--- config.mk ---
export PLATFORM = asap7
export DESIGN_NAME = button_conditioner
export DESIGN_NICKNAME = d
export VERILOG_FILES = /design/src/rtl/button_conditioner.sv
export SDC_FILE = /design/constraint.sdc
export NUM_CORES = 1
export LEC_CHECK = 0
export BUFFER_PORTS_ARGS = -buffer_cell BUFx2_ASAP7_75t_R
export CORE_MARGIN = 1
export CORE_UTILIZATION = 55
export CORNER = BC
export CTS_BUF_LIST = BUFx4_ASAP7_75t_R BUFx8_ASAP7_75t_R BUFx16f_ASAP7_75t_R
export DETAILED_ROUTE_END_ITERATION = 6
export GPL_ROUTABILITY_DRIVEN = 0
export PLACE_DENSITY = 0.79
export SETUP_SLACK_MARGIN = 2.0
export SLEW_MARGIN = 10
export SYNTH_ARGS = -nofsm -noshare
export SYNTH_HDL_FRONTEND = slang
export SYNTH_SLANG_ARGS = --single-unit
--- constraint.sdc ---
# times in ps, capacitances in fF
create_clock -name clk -period 230 [get_ports clk]
set_input_delay 23 -clock clk [delete_from_list [all_inputs] [get_ports clk]]
set_output_delay 23 -clock clk [all_outputs]
set_load 2 [all_outputs]
--- src/rtl/button_conditioner.sv ---
// -----------------------------------------------------------------------------
// button_conditioner
//
// Conditions the four raw direction pushbuttons into clean debounced levels
// plus single-cycle press/release pulses for the position controller.
//
// Each bit passes through a 2-flop synchronizer (s1 -> s2) and a debounce
// counter. The stable state (stb) flips only after s2 has disagreed with it
// for DEBOUNCE_CYCLES consecutive cycles. Bits are fully independent.
//
// Optional feature: define BTN_AUTOREPEAT_EN to compile in a per-bit
// auto-repeat FSM that re-fires btn_press while a button stays held
// (first repeat REPEAT_DELAY cycles after the press, then every
// REPEAT_PERIOD cycles). Without the macro, btn_press fires once per press.
//
// Ports:
//   clk          - single clock, all state on its rising edge
//   rst          - asynchronous, active-high reset
//   btn_raw[3:0] - raw pins: bit0 right, bit1 left, bit2 down, bit3 up
//   right/left/down/up - debounced levels
//   btn_press    - one-cycle pulse per bit on debounced press (and repeats)
//   btn_release  - one-cycle pulse per bit on debounced release
//   any_held     - OR of the four debounced levels
// -----------------------------------------------------------------------------
module button_conditioner #(
   parameter int DEBOUNCE_CYCLES = 500000,
   parameter int REPEAT_DELAY    = 50000000,
   parameter int REPEAT_PERIOD   = 10000000
) (
   input  logic       clk,
   input  logic       rst,
   input  logic [3:0] btn_raw,
   output logic       right,
   output logic       left,
   output logic       down,
   output logic       up,
   output logic [3:0] btn_press,
   output logic [3:0] btn_release,
   output logic       any_held
);

   localparam int CNT_W = (DEBOUNCE_CYCLES > 2) ? $clog2(DEBOUNCE_CYCLES) : 1;
   localparam logic [CNT_W-1:0] CNT_LAST = CNT_W'(DEBOUNCE_CYCLES - 1);

   // Elaboration-time guard on the legal parameter ranges.
   if (DEBOUNCE_CYCLES < 2 || REPEAT_PERIOD < 2 || REPEAT_DELAY < 1) begin : g_bad_params
      $error("button_conditioner: illegal DEBOUNCE/REPEAT parameters");
   end

   logic [3:0]       s1;
   logic [3:0]       s2;
   logic [3:0]       stb;
   logic [CNT_W-1:0] cnt [4];

   logic [3:0] flip;       // stb flips on the coming edge
   logic [3:0] press_ev;   // debounced 0->1 on the coming edge
   logic [3:0] rel_ev;     // debounced 1->0 on the coming edge

   // NOTE: every always_comb output is assigned on every path, so no latches.
   always_comb begin
      for (int i = 0; i < 4; i++) begin
         flip[i] = (s2[i] != stb[i]) && (cnt[i] == CNT_LAST);
      end
      press_ev = flip & ~stb;
      rel_ev   = flip & stb;
   end

   // NOTE: sequential state uses non-blocking (<=) so all flops update together.
   always_ff @(posedge clk or posedge rst) begin
      if (rst) begin
         s1          <= '0;
         s2          <= '0;
         stb         <= '0;
         btn_release <= '0;
         any_held    <= 1'b0;
         // NOTE: the counters are four small flop registers, not a RAM, so they
         // are reset like any other state.
         for (int i = 0; i < 4; i++) begin
            cnt[i] <= '0;
         end
      end else begin
         s1 <= btn_raw;
         s2 <= s1;
         for (int i = 0; i < 4; i++) begin
            // Any agreeing sample restarts the count, rejecting short glitches.
            if (s2[i] == stb[i] || flip[i]) begin
               cnt[i] <= '0;
            end else begin
               cnt[i] <= cnt[i] + 1'b1;
            end
         end
         stb         <= stb ^ flip;
         btn_release <= rel_ev;
         any_held    <= |(stb ^ flip);
      end
   end

   assign right = stb[0];
   assign left  = stb[1];
   assign down  = stb[2];
   assign up    = stb[3];

`ifdef BTN_AUTOREPEAT_EN
   localparam int RPT_MAX = (REPEAT_DELAY > REPEAT_PERIOD) ? REPEAT_DELAY : REPEAT_PERIOD;
   localparam int RCNT_W  = (RPT_MAX > 2) ? $clog2(RPT_MAX) : 1;
   localparam logic [RCNT_W-1:0] DELAY_LAST  = RCNT_W'(REPEAT_DELAY - 1);
   localparam logic [RCNT_W-1:0] PERIOD_LAST = RCNT_W'(REPEAT_PERIOD - 1);

   typedef enum logic [1:0] {
      IDLE,
      DELAY,
      REPEAT
   } rpt_state_t;

   rpt_state_t        state [4];
   logic [RCNT_W-1:0] rcnt  [4];
   logic [3:0]        tick;   // repeat counter expires on the coming edge

   always_comb begin
      for (int i = 0; i < 4; i++) begin
         tick[i] = ((state[i] == DELAY)  && (rcnt[i] == DELAY_LAST)) ||
                   ((state[i] == REPEAT) && (rcnt[i] == PERIOD_LAST));
      end
   end

   always_ff @(posedge clk or posedge rst) begin
      if (rst) begin
         btn_press <= '0;
         for (int i = 0; i < 4; i++) begin
            state[i] <= IDLE;
            rcnt[i]  <= '0;
         end
      end else begin
         // A release wins over a repeat tick landing on the same edge.
         btn_press <= press_ev | (tick & ~rel_ev);
         for (int i = 0; i < 4; i++) begin
            if (rel_ev[i]) begin
               state[i] <= IDLE;
               rcnt[i]  <= '0;
            end else begin
               case (state[i])
                  IDLE: begin
                     if (press_ev[i]) begin
                        state[i] <= DELAY;
                        rcnt[i]  <= '0;
                     end
                  end
                  DELAY: begin
                     if (tick[i]) begin
                        state[i] <= REPEAT;
                        rcnt[i]  <= '0;
                     end else begin
                        rcnt[i] <= rcnt[i] + 1'b1;
                     end
                  end
                  REPEAT: begin
                     if (tick[i]) begin
                        rcnt[i] <= '0;
                     end else begin
                        rcnt[i] <= rcnt[i] + 1'b1;
                     end
                  end
                  default: begin
                     state[i] <= IDLE;
                     rcnt[i]  <= '0;
                  end
               endcase
            end
         end
      end
   end
`else
   always_ff @(posedge clk or posedge rst) begin
      if (rst) begin
         btn_press <= '0;
      end else begin
         btn_press <= press_ev;
      end
   end
`endif

endmodule

# After elaboration in Yosys (flattened, before gate mapping)
# Cells that the tools add are included.
# W data, S select, Z words.
[classes]
n_addsub = 4
n_eq_ne = 12
mux = 4
bitwise_logic = 4
n_reduce_logical = 9
[op_table]
columns = ["operator", "n"]
rows = [
  ["$add A19 B1 Y19 const B", 4],
  ["$eq A19 B19 Y1 const B", 4],
  ["$mux W19", 4],
  ["$and A4 B4 Y4", 2],
  ["$eq A1 B1 Y1", 4],
  ["$logic_and A1 B1 Y1", 4],
  ["$logic_or A1 B1 Y1", 4],
  ["$ne A1 B1 Y1", 4],
  ["$not A4 Y4", 1],
  ["$reduce_or A4 Y1", 1],
  ["$xor A4 B4 Y4", 1],
]
[totals]
register_bits = 97
in_bits = 6

# Longest topological paths before layout
# Gate-level depths: netlist (run 1).
[logic_depth]
word_depth = 4
mapped_depth = 6
depth_no_buf = 5

# Worst setup path after synthesis (run 1)
# No wires, ideal clock.
[synth_path]
path_type = "register to register"
startpoint = "reg cnt[57] in the netlist's numbering"
endpoint = "reg cnt[72] in the netlist's numbering"
setup_time_ps = 14.6
arrival_ps = 206.4
slack_ps = 9.0
stages_incl_launch_ff = 7
period_less_slack_ps = 221.0
path_cell_list = "DFFASRHQNx1 > OR5x1 > OR4x1 > BUFx3 > OR3x1 > XOR2x2 > AND2x4"
[synth_via]
elab_chain_len = 4
word_cells_on_any_way = 5
cone_classes = "1 x add/sub; 1 x eq/ne; 1 x mux; 2 x reduce/logical"
[synth_rtl]
columns = ["element", "line_no", "rtl"]
rows = [
  ["start, declared", "53", "logic [CNT_W-1:0] cnt [4];"],
  ["start signal, assigned by index", "89", "cnt[i] <= cnt[i] + 1'b1;"],
  ["branches (longest 3 deep; another with $add A19 B1 Y19)", "n/a", ""],
  ["$mux W19 *", "86", "if (s2[i] == stb[i] || flip[i]) begin"],
]
# Mark *: on every way between the ends.

# Worst setup path after layout (run 1)
[layout_path]
startpoint = "reg cnt[59] in the netlist's numbering"
endpoint = "reg cnt[72] in the netlist's numbering"
# Same word-level chain as after synthesis.

==> results of run 1 <==
[logic make-up (layout without fill, tap and decap cells)]
logic type	after synthesis	after routing	synth area share [%]
DFF	97	97	56.0
and+or+nand+nor	225	225	31.6
AOI/OAI and AO/OA	20	20	3.51
other	1	97	0.0666
xor gates and xnor gates	23	23	5.64
buffers and inverters	41	105	3.28
[worst paths after layout]
kind                       startpoint       to  slack, ps
max                           cnt[59]  cnt[72]         11
min in group asynchronous         rst  cnt[66]         12
max reg2reg                   cnt[59]  cnt[72]         11
min reg2reg                     s1[3]    s2[3]         30
max in group asynchronous         rst  cnt[28]        144
min                        btn_raw[0]    s1[0]          6
[cells in the mapped netlist]
master | number | area (um2)
DFFASRHQNx1 | 97 | 36.8
AND3x1 | 64 | 5.60
NAND2x1 | 43 | 3.76
INVx1 | 34 | 1.49
OR3x1 | 27 | 2.36
AND2x2 | 19 | 1.66
OR4x1 | 18 | 1.84
XOR2x2 | 18 | 2.89
OR2x2 | 16 | 1.40
OAI21x1 | 15 | 1.75
AND4x1 | 10 | 1.02
NOR2x1 | 8 | 0.700
OR5x1 | 7 | 0.816
AND5x1 | 6 | 0.700
BUFx2 | 4 | 0.292
XNOR2x2 | 4 | 0.642
AND3x2 | 3 | 0.306
AOI21x1 | 2 | 0.233
BUFx6f | 2 | 0.292
NAND3x1 | 2 | 0.321
OA21x2 | 2 | 0.204
AND2x4 | 1 | 0.146
BUFx3 | 1 | 0.0875
OA211x2 | 1 | 0.117
OR3x2 | 1 | 0.102
TIEHIx1 | 1 | 0.0437
XNOR2x1 | 1 | 0.175
[sequential cells by signal (all words and copies together), names as in the netlist]
| signal | flops |
|---|---|
| any_held | 1 |
| btn_release | 4 |
| stb | 4 |
| s1 | 4 |
| cnt | 76 |
| btn_press | 4 |
| s2 | 4 |
[routing by layer]
metal	vias to the layer above	wire [um]	GRT usage, %	share of wire [%]
M1	1607	-	-	-
M2	2371	391	19.2	39
M3	198	501	15.2	50
M4	22	79	1.47	7.9
M5	0	21	2.29	2.1
M6	0	0	0	0
M7	-	0	0	0
[stage by stage]
step	instances	cell area [um2]	hold WS, ps	power [mW]
floorplan	503	69.9	13.0	0.449
global placement	618	75.1	24.1	0.462
detailed placement	618	75.1	24.1	0.464
CTS	646	77.4	1.10	0.793
global route	647	77.5	4.26	0.818
finish	647	77.5	6.22	0.791
[worst reg2reg max path, stage delays in order, from the launching register on]
cell and delay (ps):
DFFASRHQNx1 54, OR5x1 39, OR4x1 44, OR3x1 29
XOR2x2 26, AND2x4 13
[layout by cell type, fill, tap and decap left out, drive strengths merged, types with 5 or more instances in the layout]
cell type / count
AND2: 20
OAI21: 15
XNOR2: 5
NOR2: 8
INV: 40
AND3: 67
OR2: 16
OR4: 18
AND5: 6
TIEHI: 97
BUF: 65
XOR2: 18
NAND2: 43
DFFASRHQN: 97
OR3: 28
AND4: 10
OR5: 7
[power by group through the flow]
stage | Clock, mW | Sequential [mW] | Combinational, mW
after CTS | 0.337 | 0.381 | 0.0753
after floorplan | 0 | 0.396 | 0.0524
after global placement | 0 | 0.393 | 0.0691
after detailed placement | 0 | 0.393 | 0.0706
after global routing | 0.356 | 0.381 | 0.0808
final | 0.334 | 0.381 | 0.0763
[cell type report]
class                      instances  area (um2)  share of cell area, %
clock inverter                     6       0.525                  0.677
tie                               97        4.24                   5.47
tap                               80        2.33                   3.01
timing repair buffer              56        4.49                   5.79
clock buffer                       9       0.919                   1.18
multi-input combinational        268        26.8                   34.5
inverter                          34        1.50                   1.94
sequential                        97        36.8                   47.4
[repair_timing]
item	in CTS	in global routing
resized for setup	0	1
setup buffers	0	0
hold buffers	13	1
hold endpoints to repair	28	1
setup endpoints to repair	0	1
==> flow_summary.json, run 1 <==
{
  "p_seq_share_pct": 48.2,
  "rr_worst_depth": 5,
  "rows": 40,
  "startpoint_type": "flip-flop",
  "die-area_um2": 167,
  "swShare_pct": 35.1,
  "netlist_area_um2": 65.7,
  "die_h_um": 12.9,
  "dp_hpwl_um": 712,
  "fmax_mhz": 4560,
  "fin_setup_tns_ps": 0,
  "track_usage_pct": 7.71,
  "cp_max_fo": 8,
  "path_class": "reg2reg",
  "die_x_um": 12.9,
  "crit_buf_inv": 0,
  "ir_drop_mv": 4.57,
  "coreArea_um2": 117,
  "via_count": 4198,
  "yosys_warnings": 1,
  "p_leak_nw": 34.8,
  "synthCells": 407,
  "hold_violations": 0,
  "ys_seq_area_share_pct": 56.0,
  "clkTransAtPathRegs_ps": 21,
  "powerDensity_nw_per_um2": 10200,
  "holdPathStages": 4,
  "drv_cap": 0,
  "min_period_over_period_pct": 95.4,
  "firstDrtPassIters": 3,
  "grt_pass1_wl_um": 1720,
  "final_core_util_pct": 66.1,
  "arrival_ps": 254,
  "rsz0062_at_grt": "no",
  "htree_num_levels": 3,
  "hp-class": "in2reg",
  "fill_cells": 626,
  "critPathTopFamily": "simple AND/OR/NAND/NOR gates",
  "clockPowerShare_pct": 42.2,
  "status": "finished clean",
  "worst_slew_pin_slew_ps": 83.2,
  "post-place-ws_ps": 8.38,
  "grt.overflow.total": 0,
  "diodes": 0,
  "syn2layout_area_growth_pct": 18.0,
  "slew_violations": 0,
  "clock_latency_ps": 49,
  "clockBufferDepth": 2,
  "p_switching_uw": 278,
  "wl_um": 994,
  "start_util_pct": 56.1,
  "cpPeakStageDelay_ps": 54,
  "post_synth_num_cell_types": 27,
  "crit_slowest_cell": "DFFASRHQNx1",
  "numCtsBuffers": 9,
  "cp.depth": 5,
  "drive_gt1_share_pct": 24.3,
  "port_buffers": 18,
  "drt_first_iter_violations": 120,
  "avgSynthCellArea_um2": 0.161,
  "drtAntennaViolNets": 0,
  "fin_ws_ps": 10.6,
  "path_cells": "OR5x1, OR4x1, OR3x1, XOR2x2, AND2x4",
  "setup_viol": 0,
  "synth-seq-cells": 97,
  "intPower_uw": 513,
  "routedWlPerCell_um": 1.54,
  "grt_max_degree": 48,
  "grt_pass1_vias": 3873,
  "relSlewSlack_pct": 74.0,
  "fin_worst_skew_ps": 3.51,
  "cts_tree": "built",
  "io_pins": 19,
  "via_per_inst": 6.49,
  "drc": 0,
  "fin_crit_ps": 219,
  "pwr-share-comb_pct": 9.7,
  "nets": 569,
  "crit_path_end_kind": "flip-flop",
  "cp.required_ps": 265,
  "cts_sinks": 97,
  "root_buffer": "BUFx4"
}
(Power assumes the default switching activity.)
==> run 2: changes to the inputs <==
--- a/config.mk
+++ b/config.mk
@@ -12,7 +12,7 @@
 export CTS_BUF_LIST = BUFx4_ASAP7_75t_R BUFx8_ASAP7_75t_R BUFx16f_ASAP7_75t_R
 export DETAILED_ROUTE_END_ITERATION = 6
 export GPL_ROUTABILITY_DRIVEN = 0
-export PLACE_DENSITY = 0.79
+export PLACE_DENSITY = 0.77
 export SETUP_SLACK_MARGIN = 2.0
 export SLEW_MARGIN = 10
 export SYNTH_ARGS = -nofsm -noshare
==> run 2 against run 1 <==
Effect of this change:
- die area unchanged
- wire length shrank 1.2%
- register-to-register slack barely moved
==> flow_summary.json, run 2 (synthesis gave the netlist of run 1 again) <==
{
  "largest_reg_flops": 76,
  "powerDensity_nw_per_um2": 10500,
  "swShare_pct": 32.8,
  "clockPowerShare_pct": 43.8,
  "regMostFlops": "cnt",
  "drc": 0,
  "worst_slew_pin_slew_ps": 89.8,
  "die_x_um": 12.9,
  "cts_sinks": 97,
  "path_common_cell": "OR3x1",
  "cts_tree": "built",
  "syn2layout_area_growth_pct": 18.1,
  "finalPower_uw": 812,
  "track_usage_pct": 7.75,
  "dp_cells": 615,
  "setup_viol": 0,
  "p_leak_nw": 34.7,
  "drv_cap": 0,
  "r2r_slack_ps": 10,
  "pwr-share-comb_pct": 9.3,
  "crit_path_end_kind": "flip-flop",
  "clkTransAtPathRegs_ps": 22,
  "arrival_ps": 256,
  "via_count": 4167,
  "diodes": 0,
  "die_h_um": 12.9,
  "clockBufferDepth": 2,
  "port_buffers": 18,
  "htree_num_levels": 3,
  "nets": 568,
  "status": "finished clean",
  "start_util_pct": 56.1,
  "p_switching_uw": 267,
  "drt_first_iter_violations": 119,
  "ir_drop_mv": 5.41,
  "layout_common_cells": "DFFASRHQNx1, TIEHIx1, AND3x1",
  "routedWlPerCell_um": 1.52,
  "cp_max_fo": 10,
  "io_pins": 19,
  "grt_max_degree": 65,
  "cpPeakStageDelay_ps": 51,
  "path_cells": "OR5x1, OR3x1, OR3x1, XOR2x2, AND2x2",
  "min_period_over_period_pct": 95.7,
  "startpoint_type": "flip-flop",
  "fill_cells": 619,
  "fin_setup_tns_ps": 0,
  "firstDrtPassIters": 3,
  "fin_area_um2": 77.6,
  "slew_violations": 0,
  "fmax_mhz": 4550,
  "worstReg2RegStart": "cnt[2]",
  "cp.required_ps": 266,
  "coreArea_um2": 117,
  "clock_latency_ps": 50,
  "relSlewSlack_pct": 71.9,
  "dp_hpwl_um": 706,
  "p_seq_share_pct": 46.9,
  "hp-class": "in2async",
  "whs_ps": 5.35,
  "crit_slowest_cell": "DFFASRHQNx1",
  "die-area_um2": 167,
  "rows": 40,
  "grt.overflow.total": 0,
  "fin_worst_skew_ps": 3.78,
  "root_buffer": "BUFx4",
  "post_cts_resized": 0,
  "fin_crit_ps": 220,
  "path_class": "reg2reg",
  "grt_pass1_wl_um": 1700,
  "wl_um": 982,
  "numCtsBuffers": 9,
  "drive_gt1_share_pct": 24.2,
  "multiInputGateArea_um2": 26.7,
  "seqCellArea_um2": 36.8,
  "rsz0062_at_grt": "no",
  "rr_worst_depth": 5,
  "grt_pass1_vias": 3889,
  "via_per_inst": 6.44,
  "drtAntennaViolNets": 0,
  "hold_violations": 0,
  "final_cells": 647,
  "intPower_uw": 546,
  "post_dp_cell_area_um2": 74.8,
  "worst_r2r_endpoint": "cnt[17]"
}
==> run 2: cell count changes in the layout (fill, tap and decap cells not counted), sizes merged <==
cell	before	now
BUF	65	67
INV	40	38
==> run 2: stage by stage <==
step                      setup slack [ps]  util (%)
after floorplan                       9.02         -
after global placement                13.6      63.8
after detailed placement              10.8      63.8
after CTS                             6.42      66.1
after global routing                  5.28      66.2
final                                 9.99      66.2
==> run 2: worst max-delay path by stage <==
stage,depth (start not counted),from,to,slack (ps)
floorplan,6,cnt[57],cnt[72],9
global placement,5,cnt[0],cnt[17],14
detailed placement,5,cnt[0],cnt[17],11
CTS,5,cnt[0],cnt[17],6
global route,5,cnt[2],cnt[17],5
finish,5,cnt[2],cnt[17],10
==> run 2: layout make-up <==
type / instances / share of cell area [%]
Sequential cell: 97 / 47.4
Clock inverter: 4 / 0.432
Inverter: 34 / 1.93
Timing Repair Buffer: 55 / 5.67
Clock buffer: 12 / 1.67
Tie cell: 97 / 5.47
Multi-Input combinational cell: 268 / 34.4
Tap cell: 80 / 3.01
==> run 2: critical path, delay by kind of cell (launching register included) <==
| kind | cells | cell delay (ps) |
|---|---|---|
| simple gates | 4 | 125 |
| flops | 1 | 51 |
| xor+xnor | 1 | 28 |
==> run 2: per-layer routing <==
metal  vias up  track usage, %  share of wire, %  routed length (um)
M5           2            2.86               2.3                  23
M2        2373            17.1                38                 378
M6           0               0                 0                   0
M4          19            2.24               6.9                  68
M3         167            16.0                52                 511
M1        1606               -                 -                   -
M7           -               0                 0                   0
==> run 2: power groups by stage <==
stage / Sequential (mW) / Clock (mW) / Combinational [mW]
final: 0.381 / 0.356 / 0.0752
after global routing: 0.382 / 0.379 / 0.0797
after CTS: 0.382 / 0.360 / 0.0729
after detailed placement: 0.394 / 0 / 0.0676
after global placement: 0.394 / 0 / 0.0671
after floorplan: 0.396 / 0 / 0.0524
==> run 2: repair_timing <==
item,4_1_cts,5_1_grt
endpoints found under the setup margin,0,2
hold buffers,14,0
endpoints found under the hold margin,19,0
setup buffers,0,2
==> run 3: changes to the inputs <==
--- a/config.mk
+++ b/config.mk
@@ -7,12 +7,12 @@
 export LEC_CHECK = 0
 export BUFFER_PORTS_ARGS = -buffer_cell BUFx2_ASAP7_75t_R
 export CORE_MARGIN = 1
-export CORE_UTILIZATION = 55
+export CORE_UTILIZATION = 45
 export CORNER = BC
 export CTS_BUF_LIST = BUFx4_ASAP7_75t_R BUFx8_ASAP7_75t_R BUFx16f_ASAP7_75t_R
 export DETAILED_ROUTE_END_ITERATION = 6
 export GPL_ROUTABILITY_DRIVEN = 0
-export PLACE_DENSITY = 0.77
+export PLACE_DENSITY = 0.66
 export SETUP_SLACK_MARGIN = 2.0
 export SLEW_MARGIN = 10
 export SYNTH_ARGS = -nofsm -noshare
==> run 3 against run 2 <==
Effect of this change:
- critical path depth stayed put
- global-route usage is 0.84 points lower
- register-to-register slack better by 4 ps
- sequential share of layout area is 0.19 points lower
- critical path type unchanged
- critical endpoint is now cnt[69]
- largest power group unchanged
==> flow_summary.json, run 3 (synthesis gave the netlist of run 1 again) <==
{
  "status": "finished clean",
  "ir_drop_mv": 2.79,
  "pwr-share-comb_pct": 9.8,
  "via_count": 4214,
  "cts-hold-fix-buffers": 13,
  "io_pins": 19,
  "syn2layout_area_growth_pct": 18.6,
  "intPower_uw": 517,
  "crit_path_end_kind": "flip-flop",
  "grt_pass1_wl_um": 1760,
  "largest_reg_flops": 76,
  "via_per_inst": 6.40,
  "htree_num_levels": 3,
  "rsz0062_at_grt": "no",
  "rows": 44,
  "drt_first_iter_violations": 140,
  "dp_hpwl_um": 745,
  "grt_pass1_vias": 3832,
  "hold_violations": 0,
  "grt_max_degree": 32,
  "root_buffer": "BUFx4",
  "coreArea_um2": 143,
  "min_period_over_period_pct": 93.9,
  "drtAntennaViolNets": 0,
  "clock_latency_ps": 50,
  "p_switching_uw": 271,
  "cts_setup_buffers": 0,
  "startpoint_type": "flip-flop",
  "routedWlPerCell_um": 1.61,
  "grt.overflow.total": 0,
  "path_class": "reg2reg",
  "setup_viol": 0,
  "die_h_um": 14.1,
  "worst_slew_pin_slew_ps": 108,
  "powerDensity_nw_per_um2": 10100,
  "drc": 0,
  "hp-class": "in2async",
  "cpPeakStageDelay_ps": 50,
  "post_cts_resized": 0,
  "p_seq_share_pct": 48.3,
  "die_x_um": 14.1,
  "p_leak_nw": 35.0,
  "fin_setup_tns_ps": 0,
  "relSlewSlack_pct": 66.2,
  "arrival_ps": 252,
  "path_cells": "OR5x1, OR4x1, OR2x2, XOR2x2, AND2x2",
  "numCtsBuffers": 9,
  "clockBufferDepth": 2,
  "dp_cells": 629,
  "cp_max_fo": 9,
  "nets": 571,
  "port_buffers": 18,
  "cts_tree": "built",
  "fin_crit_ps": 216,
  "layout_common_cells": "DFFASRHQNx1, TIEHIx1, AND3x1",
  "swShare_pct": 34.4,
  "track_usage_pct": 6.91,
  "slew_violations": 0,
  "clkTransAtPathRegs_ps": 20,
  "clockPowerShare_pct": 41.9,
  "wl_um": 1060,
  "final_cells": 658,
  "regMostFlops": "cnt",
  "start_util_pct": 45.9,
  "fin_worst_skew_ps": 4.18,
  "fmax_mhz": 4630,
  "drv_cap": 0,
  "cts_sinks": 97,
  "firstDrtPassIters": 3,
  "die-area_um2": 198,
  "drive_gt1_share_pct": 24.6,
  "crit_slowest_cell": "DFFASRHQNx1",
  "diodes": 0,
  "cp.required_ps": 266
}
## run 3: cell types whose count changed in the layout (fill, tap and decap cells not counted), sizes merged
cell	previous run	this run
BUF	67	68
INV	38	40
## run 3: final cells by class
cell class | instances | area (um2)
tie | 97 | 4.24
sequential | 97 | 36.8
clock buffer | 10 | 1.02
multi-input combinational | 268 | 26.7
fill | 734 | 65.1
tap | 88 | 2.57
inverter | 34 | 1.50
timing repair buffer | 58 | 4.68
clock inverter | 6 | 0.408
## run 3: layer usage
metal / vias up / wire, um / share of wire, % / track usage, %
M7: - / 0 / 0 / 0
M4: 21 / 72 / 6.8 / 2.37
M3: 166 / 519 / 49 / 13.1
M5: 0 / 22 / 2.1 / 2.18
M6: 0 / 0 / 0 / 0
M1: 1612 / - / - / -
M2: 2415 / 444 / 42 / 16.5
## run 3: final timing paths
kind                       slack, ps       start      end  depth (start not counted)
setup / recovery                  14     cnt[60]  cnt[69]                          5
setup reg to reg                  14     cnt[60]  cnt[69]                          5
hold reg to reg                   31       s1[3]    s2[3]                          1
max in group asynchronous        155         rst    s1[2]                          4
min in group clk                   6  btn_raw[1]    s1[1]                          4
hold / removal                     5         rst  cnt[58]                          3
## run 3: power groups by stage
stage               clock network [mW]  logic (mW)  registers, mW
floorplan                            0      0.0524          0.396
global placement                     0      0.0712          0.393
detailed placement                   0      0.0718          0.393
CTS                              0.336      0.0766          0.381
global route                     0.354      0.0817          0.381
finish                           0.331      0.0772          0.381
## run 3: per-stage QoR
stage | hold slack, ps | utilization, % | area, um2 | total power [mW] | setup slack (ps)
after floorplan | 13.0 | - | 69.9 | 0.449 | 9.02
after global placement | 24.1 | 52.8 | 75.6 | 0.464 | 20.5
after detailed placement | 24.2 | 52.8 | 75.6 | 0.464 | 17.5
after CTS | 4.31 | 54.5 | 77.9 | 0.793 | 14.7
after global routing | 2.64 | 54.5 | 77.9 | 0.817 | 10.0
final | 5.26 | 54.5 | 77.9 | 0.788 | 14.1
## run 3: critical path, delay by kind of cell, from the launching register on
kind | cells | cell delay (ps)
xor gates and xnor gates | 1 | 25
DFF | 1 | 50
and+or+nand+nor | 4 | 126
